<file path="config.mk">
export PLATFORM = ihp-sg13g2
export DESIGN_NAME = mxv_result_tx
export DESIGN_NICKNAME = d
export VERILOG_FILES = /design/src/rtl/mxv_result_tx_pkg.sv /design/src/rtl/mxv_tx_shift.sv /design/src/rtl/mxv_result_tx.sv
export SDC_FILE = /design/constraint.sdc
export NUM_CORES = 1
export LEC_CHECK = 0
export ABC_CLOCK_PERIOD_IN_PS = 1600
export BUFFER_PORTS_ARGS = -buffer_cell sg13g2_buf_4
export CAP_MARGIN = 15
export CORE_MARGIN = 24
export CORE_UTILIZATION = 57
export CTS_BUF_LIST = sg13g2_buf_16
export DETAILED_ROUTE_END_ITERATION = 10
export GPL_ROUTABILITY_DRIVEN = 0
export PLACE_DENSITY = 0.92
export SLEW_MARGIN = 25
export SYNTH_ARGS = -nofsm -noshare
export SYNTH_HDL_FRONTEND = slang
export SYNTH_SLANG_ARGS = --single-unit
</file>
<file path="constraint.sdc">
create_clock -name clk -period 1.6 [get_ports clk]
set_input_delay 0.08 -clock clk [delete_from_list [all_inputs] [get_ports clk]]
set_output_delay 0.08 -clock clk [all_outputs]
set_load 0.005 [all_outputs]
</file>
<file path="src/rtl/mxv_result_tx_pkg.sv">
// Shared types and constants for the matrix-by-vector reply framer.
// State encodings are plain localparams so older tools and waveform scripts read them directly.
package mxv_result_tx_pkg;

   typedef logic [7:0]   word_lenght_t;
   typedef word_lenght_t byte_t;

   localparam byte_t SOF_DEFAULT = 8'hFE;
   localparam byte_t EOF_DEFAULT = 8'hEF;

   localparam int VEC_N_W = 4;

   typedef logic [3:0] state_t;

   localparam state_t S_IDLE     = 4'd0;
   localparam state_t S_LOAD     = 4'd1;
   localparam state_t S_WAIT_SOF = 4'd2;
   localparam state_t S_WAIT_LEN = 4'd3;
   localparam state_t S_FETCH    = 4'd4;
   localparam state_t S_LATCH    = 4'd5;
   localparam state_t S_SEND_B   = 4'd6;
   localparam state_t S_WAIT_B   = 4'd7;
   localparam state_t S_SEND_EOF = 4'd8;
   localparam state_t S_WAIT_EOF = 4'd9;
   localparam state_t S_FIN      = 4'd10;

   // LEN byte is the payload byte count, truncated to 8 bits.
   function automatic byte_t frame_len(input logic [VEC_N_W-1:0] n, input int bytes_per_word);
      int len;
      len = int'(n) * bytes_per_word;
      return len[7:0];
   endfunction

endpackage

</file>
<file path="src/rtl/mxv_tx_shift.sv">
// Parallel-load, left-shift byte serialiser holding one result word.
// o_byte is the top byte as it will stand after this edge, so the caller can register it alongside the load/shift.
module mxv_tx_shift
   import mxv_result_tx_pkg::*;
#(
   parameter int WIDTH = 16
) (
   input  logic             clk,
   input  logic             rst_n,
   input  logic             i_load,
   input  logic             i_shift,
   input  logic [WIDTH-1:0] i_data,
   output byte_t            o_byte
);

   logic [WIDTH-1:0] r_sr;
   logic [WIDTH-1:0] w_sr_nxt;

   always_comb begin
      // NOTE: assign a default first so every path drives w_sr_nxt and no latch is inferred.
      w_sr_nxt = r_sr;
      if (i_load) begin
         w_sr_nxt = i_data;
      end else if (i_shift) begin
         w_sr_nxt = r_sr << 8;
      end
   end

   always_ff @(posedge clk or negedge rst_n) begin
      // NOTE: sequential state uses non-blocking assignments so all registers update together at the edge.
      if (!rst_n) begin
         r_sr <= '0;
      end else begin
         r_sr <= w_sr_nxt;
      end
   end

   assign o_byte = w_sr_nxt[WIDTH-1 -: 8];

endmodule

</file>
<file path="src/rtl/mxv_result_tx.sv">
// Reply framer: reads N result words and sends SOF, LEN, payload (MSB first), EOF to the UART.
// Every byte is issued with a one-cycle TX_START and the next one waits for the matching TX_DONE.
module mxv_result_tx
   import mxv_result_tx_pkg::*;
#(
   parameter int    RES_WIDTH = 16,
   parameter int    MAX_N     = 8,
   parameter byte_t SOF_BYTE  = SOF_DEFAULT,
   parameter byte_t EOF_BYTE  = EOF_DEFAULT
) (
   input  logic                     clk,
   input  logic                     rst,
   input  logic                     START,
   input  logic [VEC_N_W-1:0]       VEC_N,
   output logic [$clog2(MAX_N)-1:0] RES_ADDR,
   input  logic [RES_WIDTH-1:0]     RES_DATA,
   output word_lenght_t             TX_DATA,
   output logic                     TX_START,
   input  logic                     TX_DONE,
   output logic                     BUSY,
   output logic                     DONE
);

   localparam int                 ADDR_W    = $clog2(MAX_N);
   localparam int                 BPW       = RES_WIDTH / 8;
   localparam logic [1:0]         LAST_BYTE = 2'(BPW - 1);
   localparam logic [VEC_N_W-1:0] N_MAX     = VEC_N_W'(MAX_N);

   state_t             r_state;
   logic [VEC_N_W-1:0] r_n;
   logic [ADDR_W-1:0]  r_word_idx;
   logic [1:0]         r_byte_idx;
   byte_t              r_tx_data;
   logic               r_tx_start;

   logic [VEC_N_W-1:0] w_n_clamped;
   logic               w_last_word;
   logic               w_last_byte;
   logic               w_load;
   logic               w_shift;
   byte_t              w_sr_byte;

   assign w_n_clamped = (VEC_N > N_MAX) ? N_MAX : VEC_N;
   assign w_last_word = (VEC_N_W'(r_word_idx) + VEC_N_W'(1)) == r_n;
   assign w_last_byte = (r_byte_idx == LAST_BYTE);
   assign w_load      = (r_state == S_LATCH);
   assign w_shift     = (r_state == S_WAIT_B) && TX_DONE;

   mxv_tx_shift #(
      .WIDTH (RES_WIDTH)
   ) u_shift (
      .clk     (clk),
      .rst_n   (rst),
      .i_load  (w_load),
      .i_shift (w_shift),
      .i_data  (RES_DATA),
      .o_byte  (w_sr_byte)
   );

   // TX_START/TX_DATA are registered on the transition into the sending cycle,
   // which gives the one-cycle TX_DONE-to-TX_START turnaround.
   always_ff @(posedge clk or negedge rst) begin
      if (!rst) begin
         r_state    <= S_IDLE;
         r_n        <= '0;
         r_word_idx <= '0;
         r_byte_idx <= '0;
         r_tx_data  <= '0;
         r_tx_start <= 1'b0;
      end else begin
         r_tx_start <= 1'b0;
         case (r_state)
            S_IDLE: begin
               if (START) begin
                  r_n        <= w_n_clamped;
                  r_word_idx <= '0;
                  r_byte_idx <= '0;
                  r_tx_data  <= SOF_BYTE;
                  r_tx_start <= 1'b1;
                  r_state    <= S_LOAD;
               end
            end
            S_LOAD: r_state <= S_WAIT_SOF;
            S_WAIT_SOF: begin
               if (TX_DONE) begin
                  r_tx_data  <= frame_len(r_n, BPW);
                  r_tx_start <= 1'b1;
                  r_state    <= S_WAIT_LEN;
               end
            end
            S_WAIT_LEN: begin
               if (TX_DONE) begin
                  if (r_n != '0) begin
                     r_state <= S_FETCH;
                  end else begin
                     r_tx_data  <= EOF_BYTE;
                     r_tx_start <= 1'b1;
                     r_state    <= S_SEND_EOF;
                  end
               end
            end
            S_FETCH: r_state <= S_LATCH;
            S_LATCH: begin
               r_tx_data  <= w_sr_byte;
               r_tx_start <= 1'b1;
               r_state    <= S_SEND_B;
            end
            S_SEND_B: r_state <= S_WAIT_B;
            S_WAIT_B: begin
               if (TX_DONE) begin
                  if (!w_last_byte) begin
                     r_byte_idx <= r_byte_idx + 2'd1;
                     r_tx_data  <= w_sr_byte;
                     r_tx_start <= 1'b1;
                     r_state    <= S_SEND_B;
                  end else if (!w_last_word) begin
                     r_byte_idx <= '0;
                     r_word_idx <= r_word_idx + ADDR_W'(1);
                     r_state    <= S_FETCH;
                  end else begin
                     r_tx_data  <= EOF_BYTE;
                     r_tx_start <= 1'b1;
                     r_state    <= S_SEND_EOF;
                  end
               end
            end
            S_SEND_EOF: r_state <= S_WAIT_EOF;
            S_WAIT_EOF: begin
               if (TX_DONE) begin
                  r_state <= S_FIN;
               end
            end
            S_FIN:   r_state <= S_IDLE;
            default: r_state <= S_IDLE;
         endcase
      end
   end

   assign RES_ADDR = r_word_idx;
   assign TX_DATA  = r_tx_data;
   assign TX_START = r_tx_start;
   assign BUSY     = (r_state != S_IDLE);
   assign DONE     = (r_state == S_FIN);

endmodule

</file>
Word-level counts from Yosys, hierarchy flattened
Index checks and enable logic that the tools add are counted.
W data, S select, Z words.
{"block": "totals", "ff_bits": 38, "latch_bits": 0, "mem_bits_rw": 0, "romBits": 0, "in_bits": 24, "out_inout_bits": 14, "elab_cells": 84, "memories": 0}
{"block": "op_classes", "addsub": 3, "mul": 0, "n_div": 0, "n_lt_le_gt_ge": 1, "n_eq_ne": 22, "shift": 0, "muxes": 38, "bitwise": 0, "n_reduce_logical": 12}
{"op": "$mux W8", "count": 7}
{"op": "$pmux W4 S10", "count": 1}
{"op": "$pmux W8 S5", "count": 1}
{"op": "$mux W4", "count": 9}
{"op": "$mux W16", "count": 2}
{"op": "$eq A4 B3 Y1 const B", "count": 4}
{"op": "$ne A2 B2 Y1 const B", "count": 8}
{"op": "$eq A4 B4 Y1 const B", "count": 3}
{"op": "$mux W3", "count": 4}
{"op": "$reduce_and A5 Y1", "count": 2}
{"op": "$eq A4 B2 Y1 const B", "count": 2}
{"op": "$mux W2", "count": 4}
{"op": "$reduce_bool A4 Y1", "count": 2}
{"op": "$mux W1", "count": 7}
{"op": "$reduce_and A7 Y1", "count": 1}
{"op": "$ne A3 B3 Y1 const B", "count": 2}
{"op": "$pmux W3 S2", "count": 1}
{"op": "$pmux W1 S5", "count": 1}
{"op": "$reduce_bool A5 Y1", "count": 1}
{"op": "$add A3 B1 Y4 const B", "count": 1}
{"op": "$eq A4 B1 Y1 const B", "count": 1}
{"op": "$eq A4 B4 Y1", "count": 1}
{"op": "$gt A4 B4 Y1 const B", "count": 1}
{"op": "$logic_not A4 Y1", "count": 1}
{"op": "other kinds (8)", "count": 9}

Longest topological paths before layout
Gate-level depths: netlist of run 1.
{"block": "depth", "word_depth": 7, "depth_mapped": 8, "mapped_depth_nobuf": 6}

Hierarchy
A second synthesis of run 1 with hierarchy kept.
{"block": "hier_totals", "cells_unflattened": 223, "area_unflattened_um2": 3868.2}
{"mod": "mxv_result_tx", "n_inst": 1, "cells_each": 161, "area_each_um2": 2449.3, "seq_area_each_um2": 1077.8}
{"mod": "mxv_tx_shift", "n_inst": 1, "cells_each": 62, "area_each_um2": 1418.9, "seq_area_each_um2": 783.8}

Worst setup path before layout of run 1
No wires, ideal clock.
{"block": "synth_timing", "path_kind": "reg-to-reg", "startpoint": "register r_word_idx[1], in the netlist RES_ADDR[1]", "endpoint": "register r_tx_data (netlist bit TX_DATA[1])", "setup_time_ps": 122, "arrival_ps": 1015, "t_required_ps": 1478, "setup_slack_ps": 463, "stages_incl_launch_ff": 7, "path_buffers": 1, "synth_period_minus_slack_ps": 1137, "cell_sequence": "dfrbpq_1 -> mux2_1 -> a221oi_1 -> o21ai_1 -> nand3_1 -> buf_8 -> mux2_1"}
{"block": "synth_between", "elab_chain_len": 4}
{"item": "start, declared", "line_no": "mxv_result_tx.sv:31", "text": "logic [ADDR_W-1:0] r_word_idx;"}
{"item": "start signal, assigned", "line_no": "mxv_result_tx.sv:118", "text": "r_word_idx <= r_word_idx + ADDR_W'(1);"}
{"item": "$add A3 B1 Y4", "line_no": "mxv_result_tx.sv:44", "text": "assign w_last_word = (VEC_N_W'(r_word_idx) + VEC_N_W'(1)) == r_n;"}
{"item": "$eq A4 B4 Y1", "line_no": "mxv_result_tx.sv:44"}
{"item": "$ne A3 B3 Y1 (no line)"}
{"item": "$reduce_and A7 Y1 (no line)"}
{"item": "end signal, assigned", "line_no": "mxv_result_tx.sv:86", "text": "r_tx_data <= frame_len(r_n, BPW);"}
{"item": "end signal, assigned", "line_no": "mxv_result_tx.sv:104", "text": "r_tx_data <= w_sr_byte;"}
{"item": "end signal, assigned", "line_no": "mxv_result_tx.sv:113", "text": "r_tx_data <= w_sr_byte;"}
{"item": "end, declared", "line_no": "mxv_result_tx.sv:33", "text": "byte_t r_tx_data;"}
Every way passes these cells.
A chain may end at the register's enable or synchronous reset.

Final worst setup path of run 1
{"block": "layout_timing", "startpoint": "register r_n[1]", "endpoint": "register r_tx_data (netlist bit TX_DATA[2])"}
{"block": "layout_between", "elab_chain_len": 3, "elab_cells_between_ends": 7, "cone_classes": "eq/ne (3); mux (2); reduce/logical (2)"}
{"item": "start, declared", "line_no": "mxv_result_tx.sv:30", "text": "logic [VEC_N_W-1:0] r_n;"}
{"item": "start signal, assigned", "line_no": "mxv_result_tx.sv:75", "text": "r_n <= w_n_clamped;"}
{"item": "$eq A4 B4 Y1 / $reduce_bool A4 Y1 (equally long branches)", "line_no": "mxv_result_tx.sv:44, mxv_result_tx.sv:93"}
{"item": "$ne A3 B3 Y1 (no line) / $ne A2 B2 Y1 (equally long branches)"}
{"item": "$reduce_and A7 Y1 (no line)"}
Several ways; a longest one is shown, not always the timed one. The select of a mux whose other input is x is not followed.

==> impl_metrics.json, run 1 <==
{
  "outcome": "finished clean",
  "synthCells": 257,
  "drt-metal2-wl_um": 4090,
  "synth_area_um2": 4040,
  "fill_cells": 285,
  "slew_headroom": 0.863,
  "antenna_cells": 0,
  "io_buffers": 37,
  "core_um2": 6670,
  "synth_warnings": 1,
  "path_max_fanout": 8,
  "yosysSeqAreaShare": 0.461,
  "setup_viol_count_final": 0,
  "placedInstanceArea_um2": 4570,
  "post-place-cells": 304,
  "final_cells": 315,
  "skew_ps": 2.18,
  "hold_viol": 0,
  "dr.pass1.iters": 4,
  "fmax_ghz": 0.689,
  "r2r-start": "r_n[1]",
  "cpMaxStageDelayCell": "dfrbpq_1",
  "slew_violations": 0,
  "synth_top_cell_by_area": "dfrbpq_1",
  "syn2layout_area_growth_pct": 23.4,
  "total_power_uw": 4670,
  "cpMostUsedCell": "mux2_1",
  "worstHoldStart": "RES_DATA[11]",
  "cp_data_required_time_ps": 1640,
  "reg2reg_depth": 7,
  "worst_pin_slew_ps": 343,
  "grt_pass1_wl_um": 13800,
  "ys.flop_type": "dfrbpq_1",
  "cts_resized": 0,
  "clk_pin_slew_ps": 20,
  "grt_pass1_vias": 2138,
  "fin_area_um2": 4990,
  "cts_setup_buffers": 0,
  "dieArea_um2": 17500,
  "tns_ps": 0,
  "synth_nets": 281,
  "taps": 0,
  "rows": 21,
  "viasPerCell": 6.53,
  "nets": 339,
  "ios": 38,
  "grt_max_degree": 9,
  "synth_compound_area_frac": 0.177,
  "pwr_density_cell_nw_per_um2": 937,
  "globalRouteOverflowTotal": 0,
  "cts_hold_buf": 0,
  "timing.final.crit_share": 0.907,
  "hold_depth": 3,
  "synth_comb_area_leader": "simple AND/OR/NAND/NOR gates",
  "slowest_delay_ps": 250,
  "dp_hpwl_um": 6750,
  "cap_viol_max_count": 0,
  "ant_nets": 0,
  "drive_gt1_frac": 0.178,
  "clkLatencyLatePin_ps": 160,
  "synthTopCellsByArea": "dfrbpq_1 46%, o21ai_1 9.0%, mux2_1 7.2%",
  "yosys.area_share.simple": 0.202,
  "synth_area_per_cell_um2": 15.7,
  "netlist_top_cells_count": "40 x o21ai_1, 38 x dfrbpq_1, 23 x inv_1, 20 x nand2_1",
  "critPathArrivalTime_ps": 1490,
  "synth.area.mux_share": 0.0718,
  "ys_types": 35,
  "routed_wl_um": 8490,
  "seq_area_um2": 1860,
  "cts_tree": "built",
  "track_usage": 0.0703,
  "cellLeakagePower_uw": 0.147,
  "path_cells": "nor2_1, mux2_1, a221oi_1, o21ai_1, nand3_1, buf_1, mux2_1",
  "cts_sinks": 38,
  "hp-class": "primary input to flip-flop",
  "wl_metal4_um": 488,
  "endpoint_kind": "flip-flop",
  "htree_levels": 3,
  "wl_per_cell_um": 26.9,
  "fin_crit_ps": 1450,
  "antenna_found_initial": 0,
  "route.detailed.drc": 0,
  "reg2reg_to": "TX_DATA[2]",
  "wl_metal3_um": 3890,
  "cts_buffer_depth": 2,
  "initial_core_util": 0.606,
  "cts_buffers": 9,
  "synth-seq-cells": 38,
  "synth_xor_area_frac": 0.0108,
  "vias": 2057,
  "crit_type": "flip-flop to flip-flop",
  "r2r_slack_ps": 150,
  "multi_input_area_um2": 1870,
  "synth_top_area_frac": 0.461,
  "hold_path_end": "u_shift.r_sr[11]",
  "crit_path_start_kind": "flip-flop",
  "die_w_um": 132,
  "synth.most_common_cell": "o21ai_1",
  "drv_fanout": 0,
  "cts_root_buffer": "buf_16",
  "drtIter0Drc": 136,
  "peakVddDrop_uv": 7430,
  "rsz0062_at_grt": "no",
  "die_y_um": 132
}
## state kept, by name (all words and copies together) (netlist names)
signal	count
RES_ADDR	3
r_state	4
TX_DATA	8
TX_START	1
r_n	4
r_byte_idx	2
u_shift.r_sr	16
## stage by stage
step,utilization,hold WS (ps),setup slack [ps]
6_report,0.748,84.7,149
5_1_grt,0.748,96.7,42.8
4_1_cts,0.748,71.3,166
3_5_place_dp,0.685,250,166
3_3_place_gp,0.685,248,225
2_1_floorplan,-,176,463
## worst max-delay path: cells and delay by family (launching register included)
kind	cells	cell delay, ps
and+or+nand+nor	2	180
AOI/OAI and AO/OA	2	350
DFF	1	250
buffers and inverters	1	210
muxes	2	340
## cell usage in the layout, fill, tap and decap left out, drive strengths merged, types with 2 or more instances in the layout
| master | count |
|---|---|
| nand2 | 21 |
| dfrbpq | 38 |
| nor4 | 3 |
| nor2 | 18 |
| a21oi | 7 |
| a22oi | 15 |
| nor2b | 11 |
| or3 | 2 |
| a21o | 6 |
| xnor2 | 3 |
| inv | 27 |
| o21ai | 40 |
| a221oi | 3 |
| buf | 68 |
| nand4 | 2 |
| and2 | 2 |
| mux2 | 16 |
| nand2b | 12 |
| nand3 | 11 |
| nor3 | 7 |
## final cells by class
class | instances | area share
sequential | 38 | 0.373
clock inverter | 2 | 0.00218
multi-input combinational | 182 | 0.374
inverter | 25 | 0.0287
timing repair buffer | 59 | 0.140
clock buffer | 9 | 0.0818
## routing by layer
layer   track usage  up-vias  part of all wire
Metal1            -     1042                 -
Metal2        0.173      930              0.48
Metal3        0.111       82              0.46
Metal4      0.00498        3             0.057
Metal5            0        -            0.0028
## power breakdown
group,switching (uW),internal [uW]
Clock,312,819
Sequential,207,1830
Combinational,800,706
Total,1320,3350
## worst max-delay path by stage
stage | start | endpoint | cells after the start
final | r_n[1] | TX_DATA[2] | 7
after global routing | r_state[1] | TX_DATA[2] | 6
after CTS | r_n[1] | TX_DATA[0] | 7
after floorplan | RES_ADDR[1] | TX_DATA[1] | 6
after detailed placement | RES_ADDR[1] | TX_DATA[2] | 6
after global placement | r_state[1] | TX_DATA[2] | 6
## logic make-up after synthesis
kind of cell / count (synthesis)
flops: 38
compound gates: 71
mux: 16
simple gates: 92
xor+xnor: 3
buf+inv: 37
Note: power is estimated with default switching activity, not from simulation.
==> inputs of run 2 (changes only) <==
Settings changed: ABC_CLOCK_PERIOD_IN_PS 1600 to 1500, BUFFER_PORTS_ARGS -buffer_cell sg13g2_buf_4 to default, CORE_ASPECT_RATIO from default to 1.5, CORE_UTILIZATION 57 to 60, DONT_BUFFER_PORTS from default to 1, PLACE_DENSITY 0.92 to 0.9.
Clock period 1.6 ns to 1.5 ns, I/O delays scaled along.
==> run 2 against run 1 <==
Net effect: worst hold slack got worse by 74 ps; final cell count decreased by 10%; flip-flop and latch count unchanged; non-clock buffer count decreased by 33; die area decreased by 2.3%; worst setup slack got worse by 32 ps; via count decreased by 2.6%; utilization decreased by 3.1 points; largest cell class unchanged; clock power increased by 6%; wire length decreased by 5.9%.
==> impl_metrics.json, run 2 (synthesis results as in run 1) <==
{
  "outcome": "finished clean",
  "drtIter0Drc": 277,
  "setup_slack_ps": 118,
  "final_cells": 282,
  "cellLeakagePower_uw": 0.144,
  "hold_viol": 0,
  "dp_hpwl_um": 6100,
  "crit_type": "flip-flop to flip-flop",
  "skew_ps": 6.36,
  "path_max_fanout": 8,
  "grt_pass1_vias": 1885,
  "tns_ps": 0,
  "track_usage": 0.0681,
  "endpoint_kind": "flip-flop",
  "syn2layout_area_growth_pct": 11.9,
  "routed_wl_um": 7990,
  "route.detailed.drc": 0,
  "ios": 38,
  "cts_sinks": 38,
  "globalRouteOverflowTotal": 0,
  "fin_crit_ps": 1380,
  "hp-class": "primary input to asynchronous set/reset pin",
  "peakVddDrop_uv": 7800,
  "pwr_density_cell_nw_per_um2": 1070,
  "grt_max_degree": 39,
  "drv_fanout": 0,
  "rows": 25,
  "fmax_ghz": 0.723,
  "reg2reg_to": "TX_DATA[3]",
  "top_register": "u_shift.r_sr",
  "taps": 0,
  "reg2reg_depth": 7,
  "setup_viol_count_final": 0,
  "viasPerCell": 7.11,
  "vias": 2004,
  "io_buffers": 0,
  "initial_core_util": 0.641,
  "rsz0062_at_grt": "no",
  "cp_data_required_time_ps": 1540,
  "drive_gt1_frac": 0.0816,
  "critPathArrivalTime_ps": 1420,
  "post-place-cells": 267,
  "r2r-start": "RES_ADDR[1]",
  "clkLatencyLatePin_ps": 160,
  "r2r_slack_ps": 120,
  "ant_nets": 0,
  "cts_resized": 0,
  "cts_root_buffer": "buf_16",
  "htree_levels": 3,
  "final_cell_mix": "40 x o21ai_1, 38 x dfrbpq_1, 25 x inv_1, 20 x nand2_1, 18 x buf_1",
  "wl_per_cell_um": 28.3,
  "dr.pass1.iters": 4,
  "core_um2": 6310,
  "antenna_found_initial": 0,
  "cap_viol_max_count": 0,
  "largest_reg_flops": 16,
  "dieArea_um2": 17100,
  "timing.final.crit_share": 0.921,
  "die_w_um": 115,
  "cts_buffers": 9,
  "cts_tree": "built",
  "preCtsSetupSlack_ps": 153,
  "clk_pin_slew_ps": 20,
  "slew_violations": 0,
  "slew_headroom": 0.884,
  "worst_pin_slew_ps": 291,
  "grt_pass1_wl_um": 12300,
  "antenna_cells": 0,
  "crit_path_start_kind": "flip-flop",
  "nets": 306,
  "cts_buffer_depth": 2,
  "layout.cells.most_common": "o21ai_1",
  "die_y_um": 149
}
-- run 2: worst max path at each step --
| stage | from | to | cells past startpoint |
|---|---|---|---|
| 3_3_place_gp | RES_ADDR[1] | TX_DATA[2] | 6 |
| 5_1_grt | RES_ADDR[1] | TX_DATA[3] | 7 |
| 4_1_cts | RES_ADDR[1] | TX_DATA[3] | 7 |
| 3_5_place_dp | RES_ADDR[1] | TX_DATA[3] | 6 |
| 6_report | RES_ADDR[1] | TX_DATA[3] | 7 |
| 2_1_floorplan | RES_ADDR[1] | TX_DATA[1] | 6 |
-- run 2: worst max-delay path, cell delays in order (launching register included) --
cell	delay, ps
dfrbpq_1	260
nand2_2	90
nor4_1	170
a221oi_1	110
o21ai_1	130
nand3_1	170
buf_2	180
mux2_1	150
-- run 2: what timing repair did --
item | CTS | global route
hold endpoints to repair | 0 | 2
setup buffers | 0 | 0
hold buffers | 0 | 4
-- run 2: layout make-up --
cell class                 count  area (um2)
clock buffer                   9         408
sequential                    38        1860
fill                         280        1780
multi-input combinational    182        1870
inverter                      25         143
clock inverter                 2        10.9
timing repair buffer          26         232
-- run 2: layer usage --
layer | up-vias | track usage | routed length, um
Metal5 | - | 0 | 42
Metal2 | 915 | 0.173 | 3920
Metal3 | 112 | 0.102 | 3360
Metal1 | 975 | - | -
Metal4 | 2 | 0.00579 | 672
-- run 2: stage by stage --
stage | util | hold WS, ps | power (uW) | instance area [um2]
floorplan | - | 171 | 3330 | 4040
global placement | 0.641 | 174 | 3520 | 4040
detailed placement | 0.641 | 184 | 3590 | 4040
CTS | 0.707 | 8.06 | 4810 | 4460
global route | 0.717 | 3.51 | 5060 | 4520
finish | 0.717 | 11.2 | 4820 | 4520
-- run 2: power by group --
part	switching, uW	total [uW]	internal [uW]
clock	331	1200	873
sequential	229	2180	1950
combinational	792	1440	648
total	1350	4820	3470
==> inputs of run 3 (changes only) <==
Settings changed: ABC_AREA from default to 1.
==> run 3 against run 2 <==
Net effect: flip-flop and latch count stayed put; sequential power is 2% higher; sequential share of layout area is 1.1 points higher; worst setup slack worse by 2.5 ps; critical path type unchanged; critical endpoint unchanged.
==> impl_metrics.json, run 3 <==
{
  "outcome": "finished clean",
  "layout.cells.most_common": "nand2_1",
  "slew_violations": 0,
  "antenna_found_initial": 0,
  "wl_per_cell_um": 24.9,
  "grt_pass1_wl_um": 12300,
  "syn2layout_area_growth_pct": 12.2,
  "cpMaxStageDelayCell": "dfrbpq_1",
  "clockPowerShare": 0.242,
  "synth_warnings": 1,
  "synth_comb_area_leader": "simple AND/OR/NAND/NOR gates",
  "path_max_fanout": 6,
  "cts_sinks": 38,
  "skew_ps": 3.76,
  "yosysSeqAreaShare": 0.474,
  "viasPerCell": 6.41,
  "drtIter0Drc": 212,
  "grt_max_degree": 39,
  "cellLeakagePower_uw": 0.144,
  "synth-seq-cells": 38,
  "clkLatencyLatePin_ps": 160,
  "synth.most_common_cell": "nand2_1",
  "cap_viol_max_count": 0,
  "p_comb_frac": 0.307,
  "synthCells": 291,
  "track_usage": 0.0691,
  "netlist_top_cells_count": "102 x nand2_1, 38 x dfrbpq_1, 38 x inv_1, 31 x nand3_1, 20 x o21ai_1",
  "r2r_slack_ps": 120,
  "crit_path_start_kind": "flip-flop",
  "slew_headroom": 0.915,
  "reg2reg_to": "TX_DATA[3]",
  "cp.depth": 11,
  "initial_core_util": 0.632,
  "ys_types": 27,
  "io_buffers": 0,
  "rows": 25,
  "hold_viol": 0,
  "netSwitchingFraction": 0.301,
  "synth.area.mux_share": 0,
  "clk_pin_slew_ps": 20,
  "htree_levels": 3,
  "antenna_cells": 0,
  "yosys.area_share.simple": 0.354,
  "fin_crit_ps": 1380,
  "ant_nets": 0,
  "synth_area_um2": 3930,
  "timing.final.crit_share": 0.923,
  "internal_power_uw": 3450,
  "seq_power_share": 0.450,
  "worst_pin_slew_ps": 213,
  "cts_buffers": 9,
  "setup_viol_count_final": 0,
  "largest_reg_flops": 16,
  "hp-class": "primary input to asynchronous set/reset pin",
  "synth_nets": 315,
  "path_cells": "nand2_2, inv_1, nand3_1, inv_2, buf_1, nand2_1, nand3_1, nand2_1, nand2_1, nand2_1, nand2_1",
  "core_um2": 6210,
  "dr.pass1.iters": 4,
  "crit_path_end": "TX_DATA[3]",
  "cts_buffer_depth": 2,
  "die_w_um": 114,
  "cp_top_family": "simple AND/OR/NAND/NOR gates",
  "drive_gt1_frac": 0.102,
  "synthTopCellsByArea": "dfrbpq_1 47%, nand2_1 19%, nand3_1 7.2%",
  "post-place-cells": 297,
  "pwr_density_cell_nw_per_um2": 1120,
  "crit_type": "flip-flop to flip-flop",
  "synth_area_per_cell_um2": 13.5,
  "reg2reg_depth": 11,
  "peakVddDrop_uv": 26900,
  "top_register": "u_shift.r_sr",
  "cts_root_buffer": "buf_16",
  "ios": 38,
  "cp_data_required_time_ps": 1540,
  "route.detailed.drc": 0,
  "rsz0062_at_grt": "no",
  "synth_compound_area_frac": 0.0813,
  "r2r-start": "r_state[2]",
  "synth_top_cell_by_area": "dfrbpq_1",
  "final_cells": 314,
  "p_switching_uw": 1490,
  "nets": 338,
  "grt_pass1_vias": 1854,
  "synth_top_area_frac": 0.474,
  "die_y_um": 147,
  "cp-startpoint": "r_state[2]",
  "endpoint_kind": "flip-flop",
  "drv_fanout": 0,
  "cpMostUsedCell": "nand2_1",
  "dieArea_um2": 16800,
  "final_cell_mix": "102 x nand2_1, 40 x inv_1, 37 x dfrbpq_1, 31 x nand3_1, 20 x o21ai_1",
  "globalRouteOverflowTotal": 0,
  "critPathArrivalTime_ps": 1420,
  "tns_ps": 0,
  "cts_tree": "built",
  "slowest_delay_ps": 250,
  "taps": 0,
  "synth_xor_area_frac": 0.0111,
  "vias": 2014,
  "ys.flop_type": "dfrbpq_1",
  "cp.buffers_inverters": 3,
  "dp_hpwl_um": 5700,
  "fmax_ghz": 0.722,
  "routed_wl_um": 7830
}
-- run 3: cell count changes in the layout (fill, tap and decap cells not counted), sizes merged, moves of 5 or more --
cell | before | now
o21ai | 40 | 20
buf | 31 | 25
nand3 | 11 | 31
nor2b | 11 | 4
a22oi | 15 | 0
nand2b | 12 | 3
nand2 | 21 | 109
mux2 | 16 | 0
inv | 27 | 43
a21o | 6 | 1
-- run 3: what timing repair did --
| item | in CTS | in global routing |
|---|---|---|
| hold buffers | 1 | 0 |
| endpoints found under the hold margin | 1 | 0 |
| gates resized for setup | 0 | 3 |
| endpoints found under the setup margin | 0 | 7 |
| setup buffers | 0 | 5 |
-- run 3: worst min-delay path by stage --
stage	slack (ps)	end	depth (start not counted)
floorplan	170	RES_ADDR[0]	0
global placement	180	r_n[0]	2
detailed placement	180	r_n[0]	2
CTS	8	r_n[1]	2
global route	4	r_n[0]	0
finish	20	r_n[0]	0
-- run 3: power by group through the flow --
stage               clock network (uW)  registers [uW]  logic [uW]
CTS                               1210            2240        1450
floorplan                            0            2170        1130
finish                            1200            2230        1520
detailed placement                   0            2240        1400
global placement                     0            2230        1350
global route                      1250            2270        1720
-- run 3: area by class of cell --
cell class | instances | area [um2]
Clock buffer | 9 | 408
Multi-Input combinational cell | 207 | 1750
Clock inverter | 2 | 10.9
Inverter | 41 | 232
Fill cell | 282 | 1810
Sequential cell | 38 | 1860
Timing Repair Buffer | 17 | 140
-- run 3: cells by family after synthesis --
kind of cell | Yosys count
flip-flops | 38
XOR/XNOR | 3
buffers and inverters | 46
AO/OA/AOI/OAI | 33
AND/OR/NAND/NOR | 171
-- run 3: per-stage QoR --
step | hold slack (ps) | area [um2] | setup WS, ps | utilization | total power (uW)
floorplan | 172 | 3930 | 368 | - | 3300
global placement | 181 | 3930 | 197 | 0.632 | 3580
detailed placement | 179 | 3930 | 146 | 0.632 | 3640
CTS | 7.59 | 4370 | 82.2 | 0.702 | 4900
global route | 4.26 | 4410 | 5.66 | 0.709 | 5240
finish | 16.7 | 4410 | 115 | 0.709 | 4940
-- run 3: metal layers --
| layer | GRT usage | wire, um |
|---|---|---|
| Metal5 | 0 | 0 |
| Metal3 | 0.0837 | 2800 |
| Metal4 | 0 | 414 |
| Metal2 | 0.206 | 4620 |
